$ cat src/rtl/idli_sqi_ctrl.sv
// SQI transaction sequencer for the lockstepped LO/HI memories: cmd, addr, dummy, data, deselect.
// Optional IDLI_SQI_RD_PIPE_EN adds a second read capture stage and a 2-cycle DESEL.
module idli_sqi_ctrl #(
    parameter int ADDR_W       = 16,
    parameter int DUMMY_CYCLES = 2,
    localparam int SQI_NUM     = 2
) (
    input  logic                 i_clk,
    input  logic                 i_rst_n,
    input  logic                 i_req_vld,
    output logic                 o_req_rdy,
    input  logic [ADDR_W-1:0]    i_req_addr,
    input  logic                 i_req_wr,
    input  logic                 i_end,
    input  logic [7:0]           i_wr_data,
    output logic                 o_wr_rdy,
    output logic                 o_rd_vld,
    output logic [SQI_NUM*4-1:0] o_rd_data,
    output logic                 o_sqi_cs_n,
    output logic                 o_sqi_sck_en,
    output logic                 o_sqi_oe,
    output logic [SQI_NUM*4-1:0] o_sqi_sio,
    input  logic [SQI_NUM*4-1:0] i_sqi_sio
);

    typedef enum logic {
        SQI_MEM_LO = 1'b0,
        SQI_MEM_HI = 1'b1
    } sqi_mem_t;

    localparam int NIB_N = ADDR_W / 4;
    localparam int CNT_W = 8;
`ifdef IDLI_SQI_RD_PIPE_EN
    localparam int DESEL_N = 2;
`else
    localparam int DESEL_N = 1;
`endif
    localparam int HI_B = int'(SQI_MEM_HI) * 4;
    localparam int LO_B = int'(SQI_MEM_LO) * 4;

    typedef enum logic [2:0] {
        ST_IDLE,
        ST_CMD,
        ST_ADDR,
        ST_DUMMY,
        ST_DATA,
        ST_DESEL
    } state_t;

    state_t               state_q, state_d;
    logic [CNT_W-1:0]     cnt_q, cnt_d;
    logic [ADDR_W-1:0]    addr_q, addr_d;
    logic                 wr_q, wr_d;
    logic [3:0]           nib;
    logic [SQI_NUM*4-1:0] sio;
    logic                 rd_cap;

    always_ff @(posedge i_clk) begin
        if (!i_rst_n) begin
            state_q <= ST_IDLE;
            cnt_q   <= '0;
            addr_q  <= '0;
            wr_q    <= 1'b0;
        end else begin
            state_q <= state_d;
            cnt_q   <= cnt_d;
            addr_q  <= addr_d;
            wr_q    <= wr_d;
        end
    end

    always_comb begin
        state_d    = state_q;
        cnt_d      = cnt_q + 1'b1;
        addr_d     = addr_q;
        wr_d       = wr_q;
        o_req_rdy  = 1'b0;
        o_sqi_cs_n = 1'b0;
        o_sqi_oe   = 1'b0;
        o_wr_rdy   = 1'b0;
        rd_cap     = 1'b0;
        nib        = 4'h0;
        sio        = '0;
        unique case (state_q)
            ST_IDLE: begin
                o_req_rdy  = 1'b1;
                o_sqi_cs_n = 1'b1;
                cnt_d      = '0;
                if (i_req_vld) begin
                    state_d = ST_CMD;
                    addr_d  = i_req_addr;
                    wr_d    = i_req_wr;
                end
            end
            ST_CMD: begin
                // 0x02 write / 0x03 read: high nibble 0, then {001, rd}
                o_sqi_oe = 1'b1;
                nib      = cnt_q[0] ? {3'b001, !wr_q} : 4'h0;
                sio      = {SQI_NUM{nib}};
                if (cnt_q[0]) begin
                    state_d = ST_ADDR;
                    cnt_d   = '0;
                end
            end
            ST_ADDR: begin
                o_sqi_oe = 1'b1;
                nib      = addr_q[ADDR_W-1 -: 4];
                sio      = {SQI_NUM{nib}};
                addr_d   = addr_q << 4;
                if (cnt_q == CNT_W'(NIB_N - 1)) begin
                    state_d = wr_q ? ST_DATA : ST_DUMMY;
                    cnt_d   = '0;
                end
            end
            ST_DUMMY: begin
                if (cnt_q == CNT_W'(DUMMY_CYCLES - 1)) begin
                    state_d = ST_DATA;
                    cnt_d   = '0;
                end
            end
            ST_DATA: begin
                o_sqi_oe = wr_q;
                o_wr_rdy = wr_q;
                rd_cap   = !wr_q;
                if (wr_q) begin
                    sio[HI_B +: 4] = i_wr_data[7:4];
                    sio[LO_B +: 4] = i_wr_data[3:0];
                end
                if (i_end) begin
                    state_d = ST_DESEL;
                    cnt_d   = '0;
                end
            end
            ST_DESEL: begin
                o_sqi_cs_n = 1'b1;
                if (cnt_q == CNT_W'(DESEL_N - 1)) begin
                    state_d = ST_IDLE;
                    cnt_d   = '0;
                end
            end
            default: begin
                state_d = ST_IDLE;
            end
        endcase
    end

    assign o_sqi_sck_en = !o_sqi_cs_n;
    assign o_sqi_sio    = sio;

    logic                 rd_vld_q;
    logic [SQI_NUM*4-1:0] rd_data_q;

`ifdef IDLI_SQI_RD_PIPE_EN
    logic                 rd_vld_p_q;
    logic [SQI_NUM*4-1:0] rd_data_p_q;

    // Pad-side register runs free; the valid flag travels alongside it
    always_ff @(posedge i_clk) begin
        if (!i_rst_n) begin
            rd_vld_p_q  <= 1'b0;
            rd_data_p_q <= '0;
            rd_vld_q    <= 1'b0;
            rd_data_q   <= '0;
        end else begin
            rd_vld_p_q  <= rd_cap;
            rd_data_p_q <= i_sqi_sio;
            rd_vld_q    <= rd_vld_p_q;
            if (rd_vld_p_q) begin
                rd_data_q <= rd_data_p_q;
            end
        end
    end
`else
    always_ff @(posedge i_clk) begin
        if (!i_rst_n) begin
            rd_vld_q  <= 1'b0;
            rd_data_q <= '0;
        end else begin
            rd_vld_q <= rd_cap;
            if (rd_cap) begin
                rd_data_q <= i_sqi_sio;
            end
        end
    end
`endif

    assign o_rd_vld  = rd_vld_q;
    assign o_rd_data = rd_data_q;

endmodule

$ cat config.mk
export PLATFORM = asap7
export DESIGN_NAME = idli_sqi_ctrl
export DESIGN_NICKNAME = d
export VERILOG_FILES = /design/src/rtl/idli_sqi_ctrl.sv
export SDC_FILE = /design/constraint.sdc
export NUM_CORES = 1
export LEC_CHECK = 0
export BUFFER_PORTS_ARGS = -buffer_cell BUFx2_ASAP7_75t_R
export CAP_MARGIN = 30
export CELL_PAD_IN_SITES_DETAIL_PLACEMENT = 1
export CELL_PAD_IN_SITES_GLOBAL_PLACEMENT = 2
export CORE_MARGIN = 1.2
export CORE_UTILIZATION = 30
export CORNER = TC
export DETAILED_ROUTE_END_ITERATION = 8
export PLACE_DENSITY_LB_ADDON = 0.3
export SLEW_MARGIN = 20
export SYNTH_ARGS = -nofsm -noshare
export SYNTH_HDL_FRONTEND = slang
export SYNTH_SLANG_ARGS = --single-unit
$ cat constraint.sdc
# times in ps, capacitances in fF
create_clock -name i_clk -period 260 [get_ports i_clk]
set_clock_uncertainty 5 [all_clocks]
set_input_delay 0 -clock i_clk [delete_from_list [all_inputs] [get_ports i_clk]]
set_output_delay 0 -clock i_clk [all_outputs]
set_load 5 [all_outputs]
==> impl_metrics.csv, run 1 <==
group,metric,value,unit
die,die_area,159,µm²
worst_setup_path,critical_path.reg2reg.startpoint,"state_q[0]$_SDFFE_PN0P_",
final_layout,diodes,0,
logic_synthesis,sequential_fraction_of_the_synthesis_area,34.5,%
power,total_power,0.000973,W
sta,fin_worst_hold_slack,0.167,ps
worst_setup_path,crit_top_cell,"BUFx3",
logic_synthesis,synth_warnings,1,
grt,grtUsageTotal,6.66,%
power,powerDensity,19500,mW/mm²
grt,grt_pass1_wl,1410,µm
routing,drc_errors,0,
die,core.rowCount,37,
final_layout,multi_input_area,18.6,µm²
sta,setup_tns,-520,ps
worst_setup_path,biggest_cell_delay_along_the_critical_path,69,ps
worst_setup_path,cp_cell_sequence,"BUFx3 -> BUFx3 -> XNOR2x1 -> OR5x2 -> AO21x1 -> AO21x2 -> AO32x1",
sta,timing.final.max_slew_violations,0,
logic_synthesis,netlist_area,31.3,µm²
worst_setup_path,endpoint_kind,"flop",
worst_setup_path,critical_path.n_buffers_inverters,2,
grt,vias_in_the_first_global_route,3023,
worst_setup_path,critical_path.startpoint_type,"flop",
clocking,cts-root-buf,"BUFx2",
die,initial_utilization,30.8,%
worst_setup_path,cpLargestDelayFamily,"compound AO/OA/AOI/OAI gates",
sta,finalHoldViolations,0,
placed_design,place.gp.congestion,0.543,
final_layout,finish.net_count,471,
sta,postLayoutSetupSlackWorst,-34.2,ps
final_layout,flow.area_growth_from_synthesis,59.3,%
placed_design,placed_cells_incl_taps,412,
worst_setup_path,r2r.worst_path.cells,7,
clocking,clk-insertion-delay-late,56,ps
routing,routedWlPerCell,1.83,µm
run,maxCapViolations,0,
sta,worst-slew-pin-transition,135,ps
worst_hold_path,worst_hold_endpoint,"addr_q[0]$_SDFFE_PN0P_",
final_layout,ff_latch_area,10.8,µm²
outcome,run_status,"finished, violations left",
die,placeableCoreArea,101,µm²
routing,drt_first_pass_iters,3,
routing,drt_first_iter_violations,39,
die,pin_count,59,
sta,min_period_over_period,113,%
routing,route.antenna.remaining_nets,0,
outcome,violations,"negative setup slack",
clocking,max-clock-path-buffers,2,
routing,detail_route.wirelength,932,µm
logic_synthesis,synth.net_count,296,
routing,via_per_inst,6.06,
final_layout,cell_area_after_layout,49.8,µm²
placed_design,numPortBuffers,58,
worst_setup_path,critical_path_required,308,ps
grt,grt_start_max_net_pins,26,
worst_setup_path,cp.arrival,343,ps
die,fp.dieW,12.6,µm
final_layout,final_layout_size_suffix_gt1_share,57.9,%
power,ir_worst_vdd,5.07,mV
sta,timing.fmax,3.40,GHz
worst_setup_path,criticalPathCategory,"reg -> reg",
final_layout,fillerInstances,744,
placed_design,detailed_place.area,39.8,µm²
clocking,cts_max_level,2,
worst_setup_path,critical-path-slowest-cell,"DFFHQNx1",
sta,final.min_clock_period,294,ps
clocking,cts-buffers-inserted,5,
grt,overflow,0,
worst_setup_path,r2r_end,"cnt_q[3]$_SDFF_PN0_",
logic_synthesis,synth.distinct_cells,28,
worst_hold_path,hold_path_class,"in -> reg",
clocking,cts_tree,"done",
worst_hold_path,holdCritStartpoint,"i_req_addr[0]",
clocking,clock-sinks,37,
worst_setup_path,r2r_slack,-34,ps
logic_synthesis,synthCells,259,
sta,relSlewSlack,57.8,%
worst_hold_path,count_of_cells_along_the_worst_hold_path,5,
clocking,cts.clk_slew.worst_paths,40,ps
placed_design,post-dp-hpwl,599,µm
worst_setup_path,critical_path.max_fanout,6,
final_layout,final-instance-count-excl-fill,509,
logic_synthesis,syn-mean-instance-area,0.121,µm²
power,p_leak,52.2,nW
routing,dr_total_vias,3083,
sta,rsz0062_at_grt,"yes",
logic_synthesis,ys_ff_latch,37,
die,die_height,12.6,µm
sta,finalSetupViolations,32,
==> cells by family after synthesis <==
| logic type | share of synthesized area, % |
|---|---|
| DFF | 34.5 |
| AOI/OAI and AO/OA | 29.9 |
| xor gates and xnor gates | 1.07 |
| and+or+nand+nor | 24.3 |
| buffers and inverters | 10.2 |
==> synthesized netlist by cell type, drive strengths merged <==
master,n,area [µm²]
XOR2,1,0.160
OR2,1,0.0875
AO221,13,1.90
AO21,20,1.75
BUF,18,1.62
OR3,9,0.787
NOR2,18,1.57
XNOR2,1,0.175
AO32,8,0.933
OA21,9,0.919
AOI21,14,1.63
OR5,3,0.365
AND3,8,0.700
AND4,6,0.627
AO22,1,0.131
AO211,1,0.233
OAI21,3,0.350
DFFHQN,37,10.8
NAND2,17,1.49
AND2,20,1.75
OA211,13,1.52
INV,36,1.57
OR4,2,0.204
==> worst max-delay path by stage <==
| stage | from | end | slack, ps | cells past startpoint |
|---|---|---|---|---|
| after floorplan | state_q[0]$_SDFFE_PN0P_ | state_q[0]$_SDFFE_PN0P_ | -6 | 6 |
| after global placement | state_q[0]$_SDFFE_PN0P_ | cnt_q[4]$_SDFF_PN0_ | -3 | 7 |
| after detailed placement | state_q[0]$_SDFFE_PN0P_ | cnt_q[3]$_SDFF_PN0_ | -5 | 6 |
| after CTS | state_q[0]$_SDFFE_PN0P_ | o_sqi_sio[0] | -31 | 7 |
| after global routing | state_q[0]$_SDFFE_PN0P_ | o_sqi_sio[4] | -41 | 7 |
| final | state_q[0]$_SDFFE_PN0P_ | cnt_q[3]$_SDFF_PN0_ | -34 | 7 |
==> layout make-up <==
cell class | count | share of cell area, %
sequential | 37 | 21.7
clock inverter | 1 | 0.205
timing repair buffer | 183 | 31.8
multi-input combinational | 171 | 37.3
inverter | 36 | 3.25
clock buffer | 7 | 1.38
tap | 74 | 4.33
==> metrics by stage <==
stage          worst slack (ps)  util [%]
2_1_floorplan             -6.15         -
3_3_place_gp              -3.21      39.2
3_5_place_dp              -4.75      39.2
4_1_cts                   -30.8      46.7
5_1_grt                   -40.7      49.1
6_report                  -34.2      49.1
==> sequential cells by signal, indices dropped and copies added, names as in the netlist <==
name,count
addr_q,16
wr_q,1
o_rd_data,8
o_rd_vld,1
cnt_q,8
state_q,3
==> worst reg2reg max path, delay by kind of cell, from the launching register on <==
| family | cells | stage delay, ps |
|---|---|---|
| AO/OA/AOI/OAI | 3 | 93 |
| XOR/XNOR | 1 | 18 |
| buffers and inverters | 2 | 46 |
| flip-flops | 1 | 69 |
| AND/OR/NAND/NOR | 1 | 61 |
==> cell usage in the layout (no fill, tap or decap), types with 2 or more instances in the layout <==
| cell | synthesis | final |
|---|---|---|
| AND2x2 | 20 | 17 |
| AND2x4 | 0 | 5 |
| AND3x1 | 8 | 4 |
| AND3x4 | 0 | 4 |
| AND4x1 | 5 | 5 |
| AO21x1 | 20 | 19 |
| AO221x1 | 13 | 13 |
| AO32x1 | 8 | 8 |
| AOI21x1 | 14 | 14 |
| BUFx12f | 0 | 2 |
| BUFx2 | 11 | 116 |
| BUFx3 | 3 | 51 |
| BUFx6f | 3 | 19 |
| DFFHQNx1 | 37 | 36 |
| INVx1 | 36 | 33 |
| INVx2 | 0 | 3 |
| NAND2x1 | 17 | 16 |
| NOR2x1 | 18 | 17 |
| NOR2x2 | 0 | 2 |
| OA211x2 | 13 | 13 |
| OA21x2 | 9 | 9 |
| OAI21x1 | 3 | 3 |
| OR3x1 | 9 | 9 |
| OR4x1 | 2 | 2 |
| OR5x1 | 2 | 2 |
==> metal layers <==
metal | routed length (µm) | vias up | share of wire, % | global-route usage, %
M4 | 58 | 37 | 6.2 | 2.28
M1 | - | 1254 | - | -
M3 | 455 | 120 | 49 | 13.4
M7 | 0 | - | 0 | 0
M6 | 0 | 0 | 0 | 0
M5 | 36 | 0 | 3.9 | 2.12
M2 | 382 | 1672 | 41 | 14.5
==> report_power, final <==
| group | switching [W] | internal [W] | total (W) |
|---|---|---|---|
| sequential | 0.0000300 | 0.000229 | 0.000259 |
| clock | 0.0000629 | 0.0000451 | 0.000108 |
| combinational | 0.000268 | 0.000338 | 0.000606 |
| total | 0.000361 | 0.000613 | 0.000973 |
==> timing repair <==
item | 4_1_cts | 5_1_grt
pin swaps | 9 | 17
setup buffers | 12 | 12
endpoints found under the setup margin | 28 | 36
gates resized for setup | 33 | 27
endpoints found under the hold margin | 28 | 0
cloned | 2 | 1
hold buffers | 64 | 0
Power figures use the tool's default switching activity.
==> inputs of run 2 (changes only) <==
CORE_MARGIN = default   (was 1.2)
==> impl_metrics.csv, run 2 (synthesis gave the netlist of run 1 again) <==
group,metric,value,unit
sta,final.min_clock_period,290,ps
clocking,cts-buffers-inserted,5,
final_layout,mostFrequentLayoutCell,"BUFx2",
final_layout,commonest_non_fill_non_tap_cells_in_the_layout,"115 x BUFx2, 44 x BUFx3, 35 x DFFHQNx1, 33 x INVx1, 19 x AO21x1",
grt,overflow,0,
routing,drt_first_iter_violations,52,
routing,route.antenna.remaining_nets,0,
clocking,cts-root-buf,"BUFx2",
die,die_area,149,µm²
placed_design,numPortBuffers,58,
sta,rsz0062_at_grt,"yes",
routing,via_per_inst,5.95,
sta,finalSetupViolations,44,
sta,timing.fmax,3.45,GHz
clocking,cts_tree,"done",
sta,fin_worst_hold_slack,6.37,ps
worst_setup_path,endpoint_kind,"flop",
outcome,run_status,"finished, violations left",
worst_setup_path,critical_path_required,298,ps
final_layout,flow.area_growth_from_synthesis,52.0,%
grt,grt_pass1_wl,1340,µm
sta,postLayoutSetupSlackWorst,-29.8,ps
die,pin_count,59,
routing,detail_route.wirelength,823,µm
die,initial_utilization,30.8,%
grt,vias_in_the_first_global_route,2990,
outcome,violations,"negative setup slack",
final_layout,finish.net_count,453,
worst_setup_path,criticalPathCategory,"reg -> reg",
clocking,cts_max_level,2,
worst_setup_path,cp.arrival,327,ps
run,maxCapViolations,0,
routing,dr_total_vias,2923,
clocking,cts.clk_slew.worst_paths,39,ps
sta,setup_tns,-585,ps
power,powerDensity,18800,mW/mm²
grt,grtUsageTotal,6.90,%
sta,min_period_over_period,111,%
worst_hold_path,hold_path_class,"in -> reg",
die,placeableCoreArea,101,µm²
worst_setup_path,critical_path.startpoint_type,"flop",
power,total_power,0.000893,W
die,core.rowCount,37,
sta,worst-slew-pin-transition,157,ps
final_layout,largest_register,"addr_q",
power,ir_worst_vdd,4.54,mV
sta,relSlewSlack,50.8,%
final_layout,largest_register_ffs,16,
worst_setup_path,critical_path.max_fanout,6,
sta,finalHoldViolations,0,
clocking,clk-insertion-delay-late,55,ps
routing,drc_errors,0,
clocking,max-clock-path-buffers,2,
placed_design,placement.setup.worst_slack,-9.16,ps
die,fp.dieW,12.2,µm
die,die_height,12.2,µm
final_layout,diodes,0,
clocking,clock-sinks,37,
power,p_leak,48.3,nW
grt,grt_start_max_net_pins,26,
routing,routedWlPerCell,1.68,µm
sta,timing.final.max_slew_violations,0,
placed_design,place.gp.congestion,0.507,
routing,drt_first_pass_iters,3,
final_layout,final_layout_size_suffix_gt1_share,55.9,%
placed_design,post-dp-hpwl,576,µm
run 2: through the flow:
stage	util (%)	cell area (µm²)	instances
after floorplan	-	31.4	259
after global placement	38.7	39.2	407
after detailed placement	38.7	39.2	407
after CTS	45.8	46.5	487
after global routing	46.8	47.5	491
final	46.8	47.5	491
run 2: area by class of cell:
cell class	instances	area, µm²
Clock buffer	7	0.919
Sequential cell	37	10.8
Inverter	36	1.63
Timing Repair Buffer	166	13.6
Clock inverter	1	0.0729
Fill cell	745	53.9
Tap cell	74	2.16
Multi-Input combinational cell	170	18.3
run 2: what timing repair did:
action                                  4_1_cts  5_1_grt
pin swaps                                     4        4
hold endpoints to repair                     28        0
hold buffers                                 64        0
endpoints found under the setup margin       30       48
resized for setup                            27       14
setup buffers                                 6        2
cloned                                        2        2
run 2: per-layer routing:
metal	wire, µm	GRT usage (%)
M7	0	0
M6	0	0
M5	33	2.29
M4	50	2.41
M3	393	13.8
M2	345	15.2
run 2: worst paths after layout:
path                                start                      end  cells past startpoint  slack (ps)
setup / recovery  state_q[0]$_SDFFE_PN0P_  state_q[0]$_SDFFE_PN0P_                      7         -30
hold reg to reg   addr_q[10]$_SDFFE_PN0P_  addr_q[10]$_SDFFE_PN0P_                      1          46
hold / removal              i_req_addr[0]   addr_q[0]$_SDFFE_PN0P_                      5           6
setup reg to reg  state_q[0]$_SDFFE_PN0P_  state_q[0]$_SDFFE_PN0P_                      7         -30
run 2: worst max-delay path: stages (launching register included):
cell	delay, ps
DFFHQNx1	64
BUFx3	26
BUFx3	21
XNOR2x1	19
OR5x2	58
AND3x4	31
OR4x1	41
AOI21x1	12
run 2: report_power, final:
group / internal (W) / switching (W) / total, W
registers: 0.000230 / 0.0000288 / 0.000258
logic: 0.000266 / 0.000240 / 0.000506
clock network: 0.0000662 / 0.0000620 / 0.000128
